$ cat src/rtl/riscv_alu_decode_stage.sv
// RV32I OP/OP-IMM/BRANCH/LUI/AUIPC decode into riscV_alu operator codes and operands; 1-cycle latency, 1 instr/cycle.
// Output reg plus skid reg keep in_ready_o registered; define ALU_DEC_FLUSH_EN to add the flush_i port.
module riscv_alu_decode_stage #(
    parameter int XLEN     = 32,
    parameter int ALU_OP_W = 6
) (
    input  logic                clk_i,
    input  logic                rst_i,
`ifdef ALU_DEC_FLUSH_EN
    input  logic                flush_i,
`endif
    input  logic                in_valid_i,
    output logic                in_ready_o,
    input  logic [31:0]         instr_i,
    input  logic [XLEN-1:0]     pc_i,
    input  logic [XLEN-1:0]     rs1_data_i,
    input  logic [XLEN-1:0]     rs2_data_i,
    output logic                out_valid_o,
    input  logic                out_ready_i,
    output logic [ALU_OP_W-1:0] alu_op_o,
    output logic [XLEN-1:0]     operand_a_o,
    output logic [XLEN-1:0]     operand_b_o,
    output logic [4:0]          rd_addr_o,
    output logic                rd_we_o,
    output logic                branch_o,
    output logic [XLEN-1:0]     branch_target_o,
    output logic                illegal_o
);

    localparam logic [ALU_OP_W-1:0] ALU_ADD = 6'b011000;
    localparam logic [ALU_OP_W-1:0] ALU_SUB = 6'b011001;
    localparam logic [ALU_OP_W-1:0] ALU_XOR = 6'b101111;
    localparam logic [ALU_OP_W-1:0] ALU_OR  = 6'b101110;
    localparam logic [ALU_OP_W-1:0] ALU_AND = 6'b010101;
    localparam logic [ALU_OP_W-1:0] ALU_SRA = 6'b100100;
    localparam logic [ALU_OP_W-1:0] ALU_SRL = 6'b100101;
    localparam logic [ALU_OP_W-1:0] ALU_SLL = 6'b100111;
    localparam logic [ALU_OP_W-1:0] ALU_LTS = 6'b000000;
    localparam logic [ALU_OP_W-1:0] ALU_LTU = 6'b000001;
    localparam logic [ALU_OP_W-1:0] ALU_GES = 6'b001010;
    localparam logic [ALU_OP_W-1:0] ALU_GEU = 6'b001011;
    localparam logic [ALU_OP_W-1:0] ALU_EQ  = 6'b001100;
    localparam logic [ALU_OP_W-1:0] ALU_NE  = 6'b001101;

    localparam logic [6:0] OPC_OP     = 7'b0110011;
    localparam logic [6:0] OPC_OP_IMM = 7'b0010011;
    localparam logic [6:0] OPC_BRANCH = 7'b1100011;
    localparam logic [6:0] OPC_LUI    = 7'b0110111;
    localparam logic [6:0] OPC_AUIPC  = 7'b0010111;

    typedef struct packed {
        logic [ALU_OP_W-1:0] op;
        logic [XLEN-1:0]     a;
        logic [XLEN-1:0]     b;
        logic [4:0]          rd;
        logic                we;
        logic                br;
        logic [XLEN-1:0]     tgt;
        logic                ill;
    } entry_t;

    entry_t out_q, out_d, skid_q, skid_d, dec;
    logic   out_vld_q, out_vld_d, skid_full_q, skid_full_d;
    logic   flush, accept;

`ifdef ALU_DEC_FLUSH_EN
    assign flush = flush_i;
`else
    assign flush = 1'b0;
`endif

    assign in_ready_o = !skid_full_q && !flush;
    assign accept     = in_valid_i && in_ready_o;

    logic [6:0]          opcode, funct7;
    logic [2:0]          funct3;
    logic [ALU_OP_W-1:0] base_op;
    logic                legal, writes;

    assign opcode = instr_i[6:0];
    assign funct3 = instr_i[14:12];
    assign funct7 = instr_i[31:25];

    always_comb begin
        case (funct3)
            3'b000:  base_op = ALU_ADD;
            3'b001:  base_op = ALU_SLL;
            3'b010:  base_op = ALU_LTS;
            3'b011:  base_op = ALU_LTU;
            3'b100:  base_op = ALU_XOR;
            3'b101:  base_op = ALU_SRL;
            3'b110:  base_op = ALU_OR;
            default: base_op = ALU_AND;
        endcase
    end

    always_comb begin
        dec    = '0;
        dec.op = ALU_ADD;
        dec.rd = instr_i[11:7];
        legal  = 1'b0;
        writes = 1'b0;
        case (opcode)
            OPC_OP: begin
                legal  = (funct7 == 7'h00) ||
                         (funct7 == 7'h20 && (funct3 == 3'b000 || funct3 == 3'b101));
                writes = 1'b1;
                dec.a  = rs1_data_i;
                dec.b  = rs2_data_i;
                if (funct7[5])
                    dec.op = (funct3 == 3'b000) ? ALU_SUB : ALU_SRA;
                else
                    dec.op = base_op;
            end
            OPC_OP_IMM: begin
                writes = 1'b1;
                dec.a  = rs1_data_i;
                dec.op = base_op;
                if (funct3 == 3'b001 || funct3 == 3'b101) begin
                    // Shift-immediates: upper bits select SRAI, anything else is reserved
                    legal = (funct7 == 7'h00) || (funct3 == 3'b101 && funct7 == 7'h20);
                    dec.b = {{(XLEN-5){1'b0}}, instr_i[24:20]};
                    if (funct3 == 3'b101 && funct7[5])
                        dec.op = ALU_SRA;
                end else begin
                    legal = 1'b1;
                    dec.b = {{(XLEN-12){instr_i[31]}}, instr_i[31:20]};
                end
            end
            OPC_BRANCH: begin
                legal  = (funct3 != 3'b010) && (funct3 != 3'b011);
                dec.a  = rs1_data_i;
                dec.b  = rs2_data_i;
                dec.br = 1'b1;
                dec.tgt = pc_i + {{(XLEN-13){instr_i[31]}}, instr_i[31], instr_i[7],
                                  instr_i[30:25], instr_i[11:8], 1'b0};
                case (funct3)
                    3'b000:  dec.op = ALU_EQ;
                    3'b001:  dec.op = ALU_NE;
                    3'b100:  dec.op = ALU_LTS;
                    3'b101:  dec.op = ALU_GES;
                    3'b110:  dec.op = ALU_LTU;
                    default: dec.op = ALU_GEU;
                endcase
            end
            OPC_LUI: begin
                legal  = 1'b1;
                writes = 1'b1;
                dec.b  = {instr_i[31:12], 12'b0};
            end
            OPC_AUIPC: begin
                legal  = 1'b1;
                writes = 1'b1;
                dec.a  = pc_i;
                dec.b  = {instr_i[31:12], 12'b0};
            end
            default: legal = 1'b0;
        endcase
        dec.we = legal && writes && (instr_i[11:7] != 5'd0);
        // Illegal encodings still flow downstream, as a harmless ADD 0,0
        if (!legal) begin
            dec.op  = ALU_ADD;
            dec.a   = '0;
            dec.b   = '0;
            dec.br  = 1'b0;
            dec.tgt = '0;
            dec.ill = 1'b1;
        end
    end

    always_comb begin
        out_d       = out_q;
        out_vld_d   = out_vld_q;
        skid_d      = skid_q;
        skid_full_d = skid_full_q;
        if (flush) begin
            out_vld_d   = 1'b0;
            skid_full_d = 1'b0;
        end else if (!out_vld_q || out_ready_i) begin
            // Skid is only ever full behind a valid output, so it drains first
            if (skid_full_q) begin
                out_d       = skid_q;
                out_vld_d   = 1'b1;
                skid_full_d = 1'b0;
            end else if (accept) begin
                out_d     = dec;
                out_vld_d = 1'b1;
            end else begin
                out_vld_d = 1'b0;
            end
        end else if (accept) begin
            skid_d      = dec;
            skid_full_d = 1'b1;
        end
    end

    always_ff @(posedge clk_i or posedge rst_i) begin
        if (rst_i) begin
            out_q       <= '0;
            out_vld_q   <= 1'b0;
            skid_q      <= '0;
            skid_full_q <= 1'b0;
        end else begin
            out_q       <= out_d;
            out_vld_q   <= out_vld_d;
            skid_q      <= skid_d;
            skid_full_q <= skid_full_d;
        end
    end

    assign out_valid_o     = out_vld_q;
    assign alu_op_o        = out_q.op;
    assign operand_a_o     = out_q.a;
    assign operand_b_o     = out_q.b;
    assign rd_addr_o       = out_q.rd;
    assign rd_we_o         = out_q.we;
    assign branch_o        = out_q.br;
    assign branch_target_o = out_q.tgt;
    assign illegal_o       = out_q.ill;

endmodule

$ cat config.mk
export PLATFORM = asap7
export DESIGN_NAME = riscv_alu_decode_stage
export DESIGN_NICKNAME = d
export VERILOG_FILES = /design/src/rtl/riscv_alu_decode_stage.sv
export SDC_FILE = /design/constraint.sdc
export NUM_CORES = 1
export LEC_CHECK = 0
export BUFFER_PORTS_ARGS = -buffer_cell BUFx2_ASAP7_75t_R
export CAP_MARGIN = 30
export CELL_PAD_IN_SITES_DETAIL_PLACEMENT = 0
export CELL_PAD_IN_SITES_GLOBAL_PLACEMENT = 1
export CORE_MARGIN = 1.5
export CORE_UTILIZATION = 23
export CORNER = BC
export CTS_CLUSTER_DIAMETER = 40
export DETAILED_ROUTE_END_ITERATION = 12
export GPL_ROUTABILITY_DRIVEN = 0
export PLACE_DENSITY = 0.51
export SLEW_MARGIN = 20
export SYNTH_ARGS = -nofsm -noshare
export SYNTH_HDL_FRONTEND = slang
export SYNTH_SLANG_ARGS = --single-unit
$ cat constraint.sdc
# times in ps, capacitances in fF
create_clock -name clk_i -period 597 [get_ports clk_i]
set_input_delay 119.4 -clock clk_i [delete_from_list [all_inputs] [get_ports clk_i]]
set_output_delay 119.4 -clock clk_i [all_outputs]
set_load 5 [all_outputs]
=== Word level (Yosys, flattened, before mapping) ===
Index checks and enable logic that the tools add are counted.

* Bits in read-only memories: 0
* Logic and storage cells: 81
* Input port bits: 132
* RAM bits: 0
* Latch bits: 0
* Flip-flop bits (word level): 222
* Memories kept: 0

* Divide/modulo/power cells: 0
* Eq/ne operators: 14
* Order comparisons: 0
* Mux-type cells: 22
* Multiply operators: 0
* Shift operators: 0
* Bitwise gates (word level): 1
* $add $sub $neg: 1
* Reductions and logical operators: 25

{| class="wikitable"
|+ Operators with widths
! operator !! count
|-
| 110-bit 2-to-1 mux || 2
|-
| 32-bit case mux with 3 select lines || 1
|-
| 70-bit 2-to-1 mux || 1
|-
| 32-bit case mux with 2 select lines || 1
|-
| 6-bit case mux with 7 select lines || 1
|-
| 34-bit 2-to-1 mux || 1
|-
| 33-bit 2-to-1 mux || 1
|-
| 32-bit adder || 1
|-
| 32-bit 2-to-1 mux || 1
|-
| 6-bit 2-to-1 mux || 4
|-
| 7-bit by 6-bit equality test with 1-bit output (second input constant) || 3
|-
| 4-bit case mux with 5 select lines || 1
|-
| 6-bit case mux with 3 select lines || 1
|-
| 7-bit by 5-bit equality test with 1-bit output (second input constant) || 2
|-
| 3-bit equality test (second input constant) || 3
|-
| 7-bit equality test (second input constant) || 1
|-
| 1-bit logical AND || 7
|-
| 7-bit zero test || 1
|-
| 3-bit by 2-bit equality test with 1-bit output (second input constant) || 2
|-
| 1-bit 2-to-1 mux || 6
|-
| 3-bit by 2-bit inequality test with 1-bit output (second input constant) || 2
|-
| 1-bit logical OR || 5
|-
| 5-bit nonzero test || 1
|-
| 1-bit case mux with 4 select lines || 1
|-
| other kinds (9) || 13
|}

=== Longest topological paths before layout ===
Gate-level depths: netlist (run 1).

* Depth after elaboration: 9
* Gate-level depth with buffers: 10

=== Least setup slack after synthesis (run 1) ===
Ideal clock, no wire load.

* Path kind: input -> register
* From: input port instr_i[5]
* To: register skid_q[103] (netlist bit)
* Setup time: 14.7 ps
* Path buffers: 3
* Stages on the path: 10
* Data arrival time: 317.0 ps
* Data required time: 582.3 ps
* Path slack: 265.3 ps
* Cells stage by stage: BUFx3 > NOR2x1 > AND5x1 > AO21x1 > AO211x2 > OA21x2 > BUFx4f > BUFx3 > AO221x1 > OA21x2

* Cells in the longest elaborated chain, start to end: 4
* Elaborated cells on any way between the ends: 10

{| class="wikitable"
|+ RTL lines
! what !! RTL line !! text
|-
| start: declaration || 14 || <nowiki>input logic [31:0] instr_i,</nowiki>
|-
| 7-bit by 5-bit equality test with 1-bit output, or another cell as far along || 103 || <nowiki>case (opcode)</nowiki>
|-
| 2-bit OR reduction (no source line) / 3-bit OR reduction (equally long branches) || - ||
|-
| 1-bit case mux with 4 select lines / 32-bit case mux with 2 select lines (equally long branches) || 103 ||
|-
| 70-bit 2-to-1 mux (*) || 161 || <nowiki>if (!legal) begin</nowiki>
|-
| end signal: assignment || 206 || <nowiki>skid_q <= skid_d;</nowiki>
|-
| end: declaration || 62 || <nowiki>entry_t out_q, out_d, skid_q, skid_d, dec;</nowiki>
|}

Every way passes the cells marked *; elsewhere a longest branch is shown, timed or not.
A chain may end at the register's enable or synchronous reset.

=== Worst setup path in the final report (run 1) ===
* From: input port instr_i[1]
* To: register out_q, in the netlist operand_a_o[4]

* Cells in the longest elaborated chain, start to end: 6
* Elaborated cells on any way between the ends: 12

{| class="wikitable"
|+ RTL lines
! what !! RTL line !! text
|-
| 7-bit by 5-bit equality test with 1-bit output, or another cell as far along || 103 ||
|-
| 2-bit OR reduction (no source line) / 3-bit OR reduction (equally long branches) || - ||
|-
| 1-bit case mux with 4 select lines / 32-bit case mux with 2 select lines (equally long branches) || 103 ||
|-
| 70-bit 2-to-1 mux (*) || 161 ||
|-
| 110-bit 2-to-1 mux (*) || 185 || <nowiki>end else if (accept) begin</nowiki>
|-
| 110-bit 2-to-1 mux (*) || 181 || <nowiki>if (skid_full_q) begin</nowiki>
|-
| end signal: assignment || 204 || <nowiki>out_q <= out_d;</nowiki>
|-
| end: declaration || 62 ||
|}

Every way passes the cells marked *; elsewhere a longest branch is shown, timed or not. The select of a mux whose other input is x is not followed.

==> flow_summary.yaml, run 1 <==
cts:
  deepest_clock_path_buffer_count: 3
  cts_tree: "built"
  number_of_sinks_on_the_clock_net: 222
  numCtsBuffers: 15
  post_cts_setup_buffers: 0
  clkLatencyLatePin_ps: 64
  cts.clk_slew.worst_paths_ps: 15
  hold_buffers: 0
  cts_repair_resize_count: 0
  cts-htree-levels: 1
  root_buffer: "BUFx8_ASAP7_75t_R"
floorplanning:
  io-pin-count: 244
  num_rows: 110
  fp.dieW_um: 33.08
  floorplan.core_area_um2: 891.7
  die-area_um2: 1094
  floorplan.initialDensity: 0.2334
  chip_height_um: 33.08
critical_path:
  timing.critical_path.cells: "BUFx2 > AND2x2 > AND4x1 > AND3x1 > OR2x2 > OA21x2 > BUFx3 > AO221x1 > OA211x2 > AO21x2"
  crit-reg2reg-launch: "skid_full_q"
  critPathCaptureType: "flop"
  timing.critical_path.slowest_stage_cell: "AND4x1_ASAP7_75t_R"
  worst-r2r-cell-count: 6
  critPathMaxStageDelay_ps: 61
  startpoint_type: "input port"
  rrSetupSlack_ps: 283
  timing.setup.critical_path_class: "in2reg"
  worst_r2r_endpoint: "skid_q[97]"
  cp.arrival_ps: 453
  worstPathRequired_ps: 646
  critical_path.max_fanout: 33
synth:
  synth_xor_area_frac: 0.03930
  postSynthAreaPerCell_um2: 0.1360
  postSynthCellCount: 1530
  post_synth_num_cell_types: 43
  synth_async_sr_flop_share: 1.000
  synth-seq-area-share: 0.4044
  synth-adder-area-share: 0.004764
  synth_comb_area_leader: "compound AO/OA/AOI/OAI gates"
  synth-compound-area-share: 0.3073
  syn_area_um2: 208.1
  synth_simple_gate_area_share: 0.1534
  synth.yosys.warnings: 1
  synth.ff_latch_count: 222
  yosys_most_used_dff: "DFFASRHQNx1_ASAP7_75t_R"
global_route:
  grt_max_degree: 112
  first_pass_grt_wire_length_um: 9459
  groute.usage.overall: 0.06898
  gr-total-overflow: 0
  via_count_of_the_first_global_routing_pass: 14665
power_and_ir_drop:
  clk_network_pwr_share: 0.290
  post-layout-total-power_mw: 1.537
  worst_vdd_ir_mv: 1.901
  switching_share: 0.3704
  switching_power_uw: 569.4
  powerDensity_nw_per_um2: 6376
  cellInternalPower_uw: 967.6
  p_leak_nw: 118.1
  power_frac_seq: 0.362
  comb_power_share: 0.348
timing:
  finalHoldViolations: 0
  skew_final_ps: 4.926
  maxSlewHeadroom: 0.1438
  setup_total_negative_slack_ps: 0
  grt_setup_unrepaired: "no"
  report.final.slew_viol_count: 0
  report.final.setup_viol: 0
  tightestPinTransition_ps: 274.0
  post-route-period-util: 0.6779
  final_worst_path_period_need_ps: 404.7
  max_freq_mhz: 2471
finish:
  finish.cell_count_without_fillers: 2179
  final_common_cell: "BUFx2_ASAP7_75t_R"
  filler_instances: 4228
  most-common-layout-cells: "BUFx2_ASAP7_75t_R, DFFASRHQNx1_ASAP7_75t_R, TIEHIx1_ASAP7_75t_R"
  fraction_of_layout_cells_with_a_size_suffix_above_1: 0.3410
  final_nets: 2030
  num_antenna_cells: 0
  flow.area_growth_from_synthesis_pct: 15.85
flow_run:
  maxCapViolCount: 0
route:
  detail_route.first_pass.iterations: 4
  m3WireLength_um: 3139
  drt_iter0_drc: 428
  totalWireLength_um: 6604
  drt-wirelength-per-cell_um: 3.031
  wl_m4_um: 447
  route.layer.m2.wl_um: 2657
  maxUsedRoutingLayer: "M5"
  drc: 0
  via_per_inst: 7.546
  via_count: 16443
  final_antenna_net_count: 0
outcome:
  result_of_the_run: "complete, no violations"
min_path:
  source_of_the_worst_hold_timing_path: "skid_q[33]"
  holdPathEnd: "skid_q[33]"
  worst_min_delay_path_category: "reg2reg"
  worst_hold_path_stage_count: 1
placement:
  numPortBuffers: 243
  placed_instances: 2156
  detailed_place_hpwl_um: 4622
## flip-flops by register name, indices dropped and copies added (netlist names)
| signal | cells |
|---|---|
| skid_q | 110 |
| branch_target_o | 32 |
| operand_a_o | 32 |
| operand_b_o | 32 |
| alu_op_o | 6 |
| rd_addr_o | 5 |
| branch_o | 1 |
| illegal_o | 1 |
| out_valid_o | 1 |
| rd_we_o | 1 |
| skid_full_q | 1 |
## worst max path at each step
stage                                end  slack, ps  depth (start not counted)       start
after floorplan              alu_op_o[0]         57                          1       rst_i
after global placement    operand_a_o[4]        142                         10  instr_i[0]
after detailed placement  operand_a_o[4]        138                         10  instr_i[1]
after CTS                 operand_a_o[4]        207                         10  instr_i[1]
after global routing      operand_a_o[6]        192                         10  instr_i[1]
final                     operand_a_o[4]        192                         10  instr_i[1]
## cell usage after synthesis (32+ instances only)
cell type                number  area share
OA21x2_ASAP7_75t_R          124       0.061
DFFASRHQNx1_ASAP7_75t_R     222        0.40
INVx1_ASAP7_75t_R           204       0.043
AO221x1_ASAP7_75t_R          66       0.046
AND2x2_ASAP7_75t_R           43       0.018
NAND2x1_ASAP7_75t_R          68       0.029
AND3x1_ASAP7_75t_R           55       0.023
BUFx2_ASAP7_75t_R           117       0.041
NOR2x1_ASAP7_75t_R           91       0.038
AOI21x1_ASAP7_75t_R          40       0.022
AO21x2_ASAP7_75t_R           32       0.016
OA211x2_ASAP7_75t_R          72       0.040
AO21x1_ASAP7_75t_R          127       0.053
OR3x1_ASAP7_75t_R            34       0.014
AO32x1_ASAP7_75t_R           44       0.025
## metrics by stage
step                cell area (µm²)  setup slack, ps    util  hold WS [ps]
floorplan                     217.8            56.51       -         35.98
global placement              235.7            141.7  0.2643         37.06
detailed placement            235.9            137.9  0.2646         37.59
CTS                           241.1            207.0  0.2704         37.82
global route                  241.1            191.7  0.2704         38.78
finish                        241.1            192.3  0.2704         37.44
## power groups by stage
stage	clock network (mW)	registers [mW]	logic, mW
after floorplan	0	0.567	0.411
final	0.446	0.557	0.535
after global routing	0.475	0.560	0.564
after global placement	0	0.567	0.540
after detailed placement	0	0.567	0.541
after CTS	0.459	0.557	0.543
## cell families (layout without fill, tap and decap cells)
| group | count (synthesis) | count (layout) |
|---|---|---|
| xor+xnor | 51 | 51 |
| flops | 222 | 222 |
| fa+ha+maj | 7 | 7 |
| simple gates | 350 | 350 |
| other cells | 1 | 222 |
| buf+inv | 337 | 489 |
| compound gates | 562 | 562 |
## final cells by class
| class | count | area, µm² | share of cell area |
|---|---|---|---|
| multi-input cells | 970 | 105.2 | 0.4363 |
| flip-flops and latches | 222 | 84.16 | 0.3491 |
| repair buffers | 261 | 19.76 | 0.08194 |
| tie cells | 222 | 9.710 | 0.04028 |
| inverters | 205 | 9.040 | 0.03749 |
| well taps | 276 | 8.048 | 0.03338 |
| clock buffers | 19 | 4.870 | 0.02020 |
| clock inverters | 4 | 0.3208 | 0.001330 |
## worst max-delay path: cells and delay by family
family,cells,cell delay [ps]
buffers and inverters,2,47
and+or+nand+nor,4,154
AOI/OAI and AO/OA,4,103
## metal layers
metal  global-route usage  vias to the layer above
M1                      -                     5862
M2                 0.1578                     9453
M3                 0.1376                      886
M4                0.01583                      242
M5                0.02517                        0
M6                      0                        0
M7                      0                        -
Power figures use the tool's default switching activity.
==> run 2: changes to the inputs <==
--- a/config.mk
+++ b/config.mk
@@ -5,6 +5,7 @@
 export SDC_FILE = /design/constraint.sdc
 export NUM_CORES = 1
 export LEC_CHECK = 0
+export ABC_AREA = 1
 export BUFFER_PORTS_ARGS = -buffer_cell BUFx2_ASAP7_75t_R
 export CAP_MARGIN = 30
 export CELL_PAD_IN_SITES_DETAIL_PLACEMENT = 0
==> constraint.sdc (replaced) <==
# times in ps, capacitances in fF
create_clock -name clk_i -period 420 [get_ports clk_i]
set_input_delay 84 -clock clk_i [delete_from_list [all_inputs] [get_ports clk_i]]
set_output_delay 84 -clock clk_i [all_outputs]
set_load 5 [all_outputs]
==> flow_summary.yaml, run 2 <==
critical_path:
  critical_path.max_fanout: 14
  critPathMaxStageDelay_ps: 49
  cp.arrival_ps: 349
  rrSetupSlack_ps: 130
  timing.setup.critical_path_class: "in2reg"
  timing.critical_path.cells: "BUFx2 > INVx2 > NAND3x2 > INVx2 > NAND3x2 > INVx2 > NAND2x2 > NAND2x2 > OR2x2 > OAI21x1 > BUFx6f > OAI21x1 > NOR2x1 > OAI21x1"
  worst_r2r_endpoint: "operand_b_o[11]"
  startpoint_type: "input port"
  crit-reg2reg-launch: "skid_full_q"
  timing.critical_path.slowest_stage_cell: "OAI21x1_ASAP7_75t_R"
  worst-path-buf-inv: 5
  critPathCaptureType: "flop"
  worst-r2r-cell-count: 7
  worstPathRequired_ps: 477
  cpLargestDelayFamily: "simple AND/OR/NAND/NOR gates"
finish:
  regMostFlops: "skid_q"
  final_core_utilization: 0.2717
  most-common-layout-cells: "BUFx2_ASAP7_75t_R, DFFASRHQNx1_ASAP7_75t_R, TIEHIx1_ASAP7_75t_R"
  largest_register_ffs: 110
  final_common_cell: "BUFx2_ASAP7_75t_R"
  flow.area_growth_from_synthesis_pct: 16.90
  filler_instances: 4511
  final_nets: 2242
  num_antenna_cells: 0
  fraction_of_layout_cells_with_a_size_suffix_above_1: 0.2162
timing:
  grt_setup_unrepaired: "no"
  post-route-period-util: 0.6954
  setup_total_negative_slack_ps: 0
  skew_final_ps: 6.893
  report.final.setup_viol: 0
  report.final.slew_viol_count: 0
  final_worst_path_period_need_ps: 292.1
  max_freq_mhz: 3424
  maxSlewHeadroom: 0.3738
  tightestPinTransition_ps: 200.4
  finalHoldViolations: 0
power_and_ir_drop:
  clk_network_pwr_share: 0.304
  comb_power_share: 0.369
  power_frac_seq: 0.327
  worst_vdd_ir_mv: 3.265
  cellInternalPower_mw: 1.252
  switching_share: 0.4117
  switching_power_uw: 875.9
  powerDensity_nw_per_um2: 8195
  p_leak_nw: 128.5
outcome:
  result_of_the_run: "complete, no violations"
route:
  route.layer.m2.wl_um: 2793
  final_antenna_net_count: 0
  detail_route.first_pass.iterations: 5
  drt_iter0_drc: 203
  totalWireLength_um: 6619
  drc: 0
  via_per_inst: 6.884
  drt-wirelength-per-cell_um: 2.753
  maxUsedRoutingLayer: "M7"
  via_count: 16548
  wl_m4_um: 479
  m3WireLength_um: 3000
synth:
  synth-seq-area-share: 0.3789
  synth.top_cell.area_share: 0.3789
  yosysMostFrequentCell: "DFFASRHQNx1_ASAP7_75t_R"
  synth_cell_count_leaders: "DFFASRHQNx1_ASAP7_75t_R, AO21x1_ASAP7_75t_R, INVx1_ASAP7_75t_R"
  synth-adder-area-share: 0.0009191
  synth.yosys.warnings: 1
  post_synth_num_cell_types: 33
  postSynthAreaPerCell_um2: 0.1305
  synth_xor_area_frac: 0.03033
  synth_comb_area_leader: "compound AO/OA/AOI/OAI gates"
  postSynthCellCount: 1702
  synth_largest_area_cell: "DFFASRHQNx1_ASAP7_75t_R"
  synth_async_sr_flop_share: 1.000
  yosys_most_used_dff: "DFFASRHQNx1_ASAP7_75t_R"
  synth.ff_latch_count: 222
  synth_simple_gate_area_share: 0.2105
  synth-compound-area-share: 0.2962
  netlist_top_cells_area: "DFFASRHQNx1_ASAP7_75t_R, OAI21x1_ASAP7_75t_R, AO21x1_ASAP7_75t_R"
  syn_area_um2: 222.1
cts:
  deepest_clock_path_buffer_count: 3
  cts_tree: "built"
  numCtsBuffers: 15
  hold_buffers: 0
  number_of_sinks_on_the_clock_net: 222
  root_buffer: "BUFx8_ASAP7_75t_R"
  cts-htree-levels: 1
  cts_repair_resize_count: 0
  clkLatencyLatePin_ps: 67
  cts.clk_slew.worst_paths_ps: 14
  post_cts_setup_buffers: 0
global_route:
  gr-total-overflow: 0
  via_count_of_the_first_global_routing_pass: 15092
  groute.usage.overall: 0.06660
  first_pass_grt_wire_length_um: 9523
  grt_max_degree: 92
min_path:
  holdPathEnd: "out_valid_o"
  worst_min_delay_path_category: "in2reg"
  worst_hold_path_stage_count: 2
  source_of_the_worst_hold_timing_path: "out_ready_i"
floorplanning:
  io-pin-count: 244
  fp.dieW_um: 34.07
  floorplan.core_area_um2: 955.7
  chip_height_um: 34.07
  floorplan.initialDensity: 0.2324
  die-area_um2: 1161
  num_rows: 114
placement:
  numPortBuffers: 243
  detailed_place_hpwl_um: 5077
flow_run:
  maxCapViolCount: 0
[run 2: cell types whose count changed in the layout (fill, tap and decap cells not counted), sizes merged, moves of 47 or more]
cell and delta:
AO21 +48, AO221 -47, AOI21 +89, NAND2 +137
NOR2 +101, OA21 -99, OA211 -72, OAI21 +176
[run 2: power by group through the flow]
stage	logic, mW	clock network [mW]	registers, mW
after floorplan	0.608	0	0.706
after CTS	0.796	0.666	0.696
final	0.785	0.648	0.695
after global placement	0.791	0	0.709
after global routing	0.831	0.689	0.699
after detailed placement	0.792	0	0.709
[run 2: area by class of cell]
type | instances | area (µm²) | share of cell area
Tie cell | 222 | 9.710 | 0.03740
Sequential cell | 222 | 84.16 | 0.3241
Clock inverter | 9 | 0.8602 | 0.003313
Timing Repair Buffer | 284 | 22.93 | 0.08834
Multi-Input combinational cell | 1153 | 119.6 | 0.4606
Inverter | 211 | 9.419 | 0.03628
Clock buffer | 17 | 4.622 | 0.01780
Tap cell | 286 | 8.340 | 0.03212
[run 2: worst max path at each step]
stage / cells after the start / to / slack (ps) / startpoint
floorplan: 1 / alu_op_o[0] / 130 / rst_i
global placement: 14 / operand_a_o[13] / 68 / instr_i[3]
detailed placement: 14 / operand_a_o[9] / 66 / instr_i[3]
CTS: 5 / skid_q[28] / 130 / skid_full_q
global route: 5 / skid_q[21] / 116 / skid_full_q
finish: 14 / operand_a_o[17] / 128 / instr_i[3]
[run 2: kinds of logic (layout without fill, tap and decap cells)]
kind of cell             Yosys count  in the layout
AO/OA/AOI/OAI                    607            607
AND/OR/NAND/NOR                  503            503
buffers and inverters            326            521
flip-flops                       222            222
XOR/XNOR                          42             42
adder cells (fa/ha/maj)            1              1
other                              1            222
[run 2: stage by stage]
step / cells / total power [mW] / hold slack (ps) / area (µm²) / setup slack (ps)
3_3_place_gp: 2375 / 1.501 / 37.25 / 253.2 / 68.00
5_1_grt: 2404 / 2.219 / 17.42 / 259.6 / 116.2
3_5_place_dp: 2375 / 1.502 / 37.57 / 253.2 / 65.98
6_report: 2404 / 2.128 / 22.40 / 259.6 / 127.9
2_1_floorplan: 1923 / 1.314 / 36.19 / 231.8 / 129.9
4_1_cts: 2401 / 2.158 / 15.18 / 258.7 / 129.8
[run 2: metal layers]
| metal | global-route usage | vias up |
|---|---|---|
| M1 | - | 6110 |
| M2 | 0.1597 | 9464 |
| M3 | 0.1277 | 764 |
| M4 | 0.01673 | 206 |
| M5 | 0.01651 | 2 |
| M6 | 0.003662 | 2 |
| M7 | 0.004322 | - |
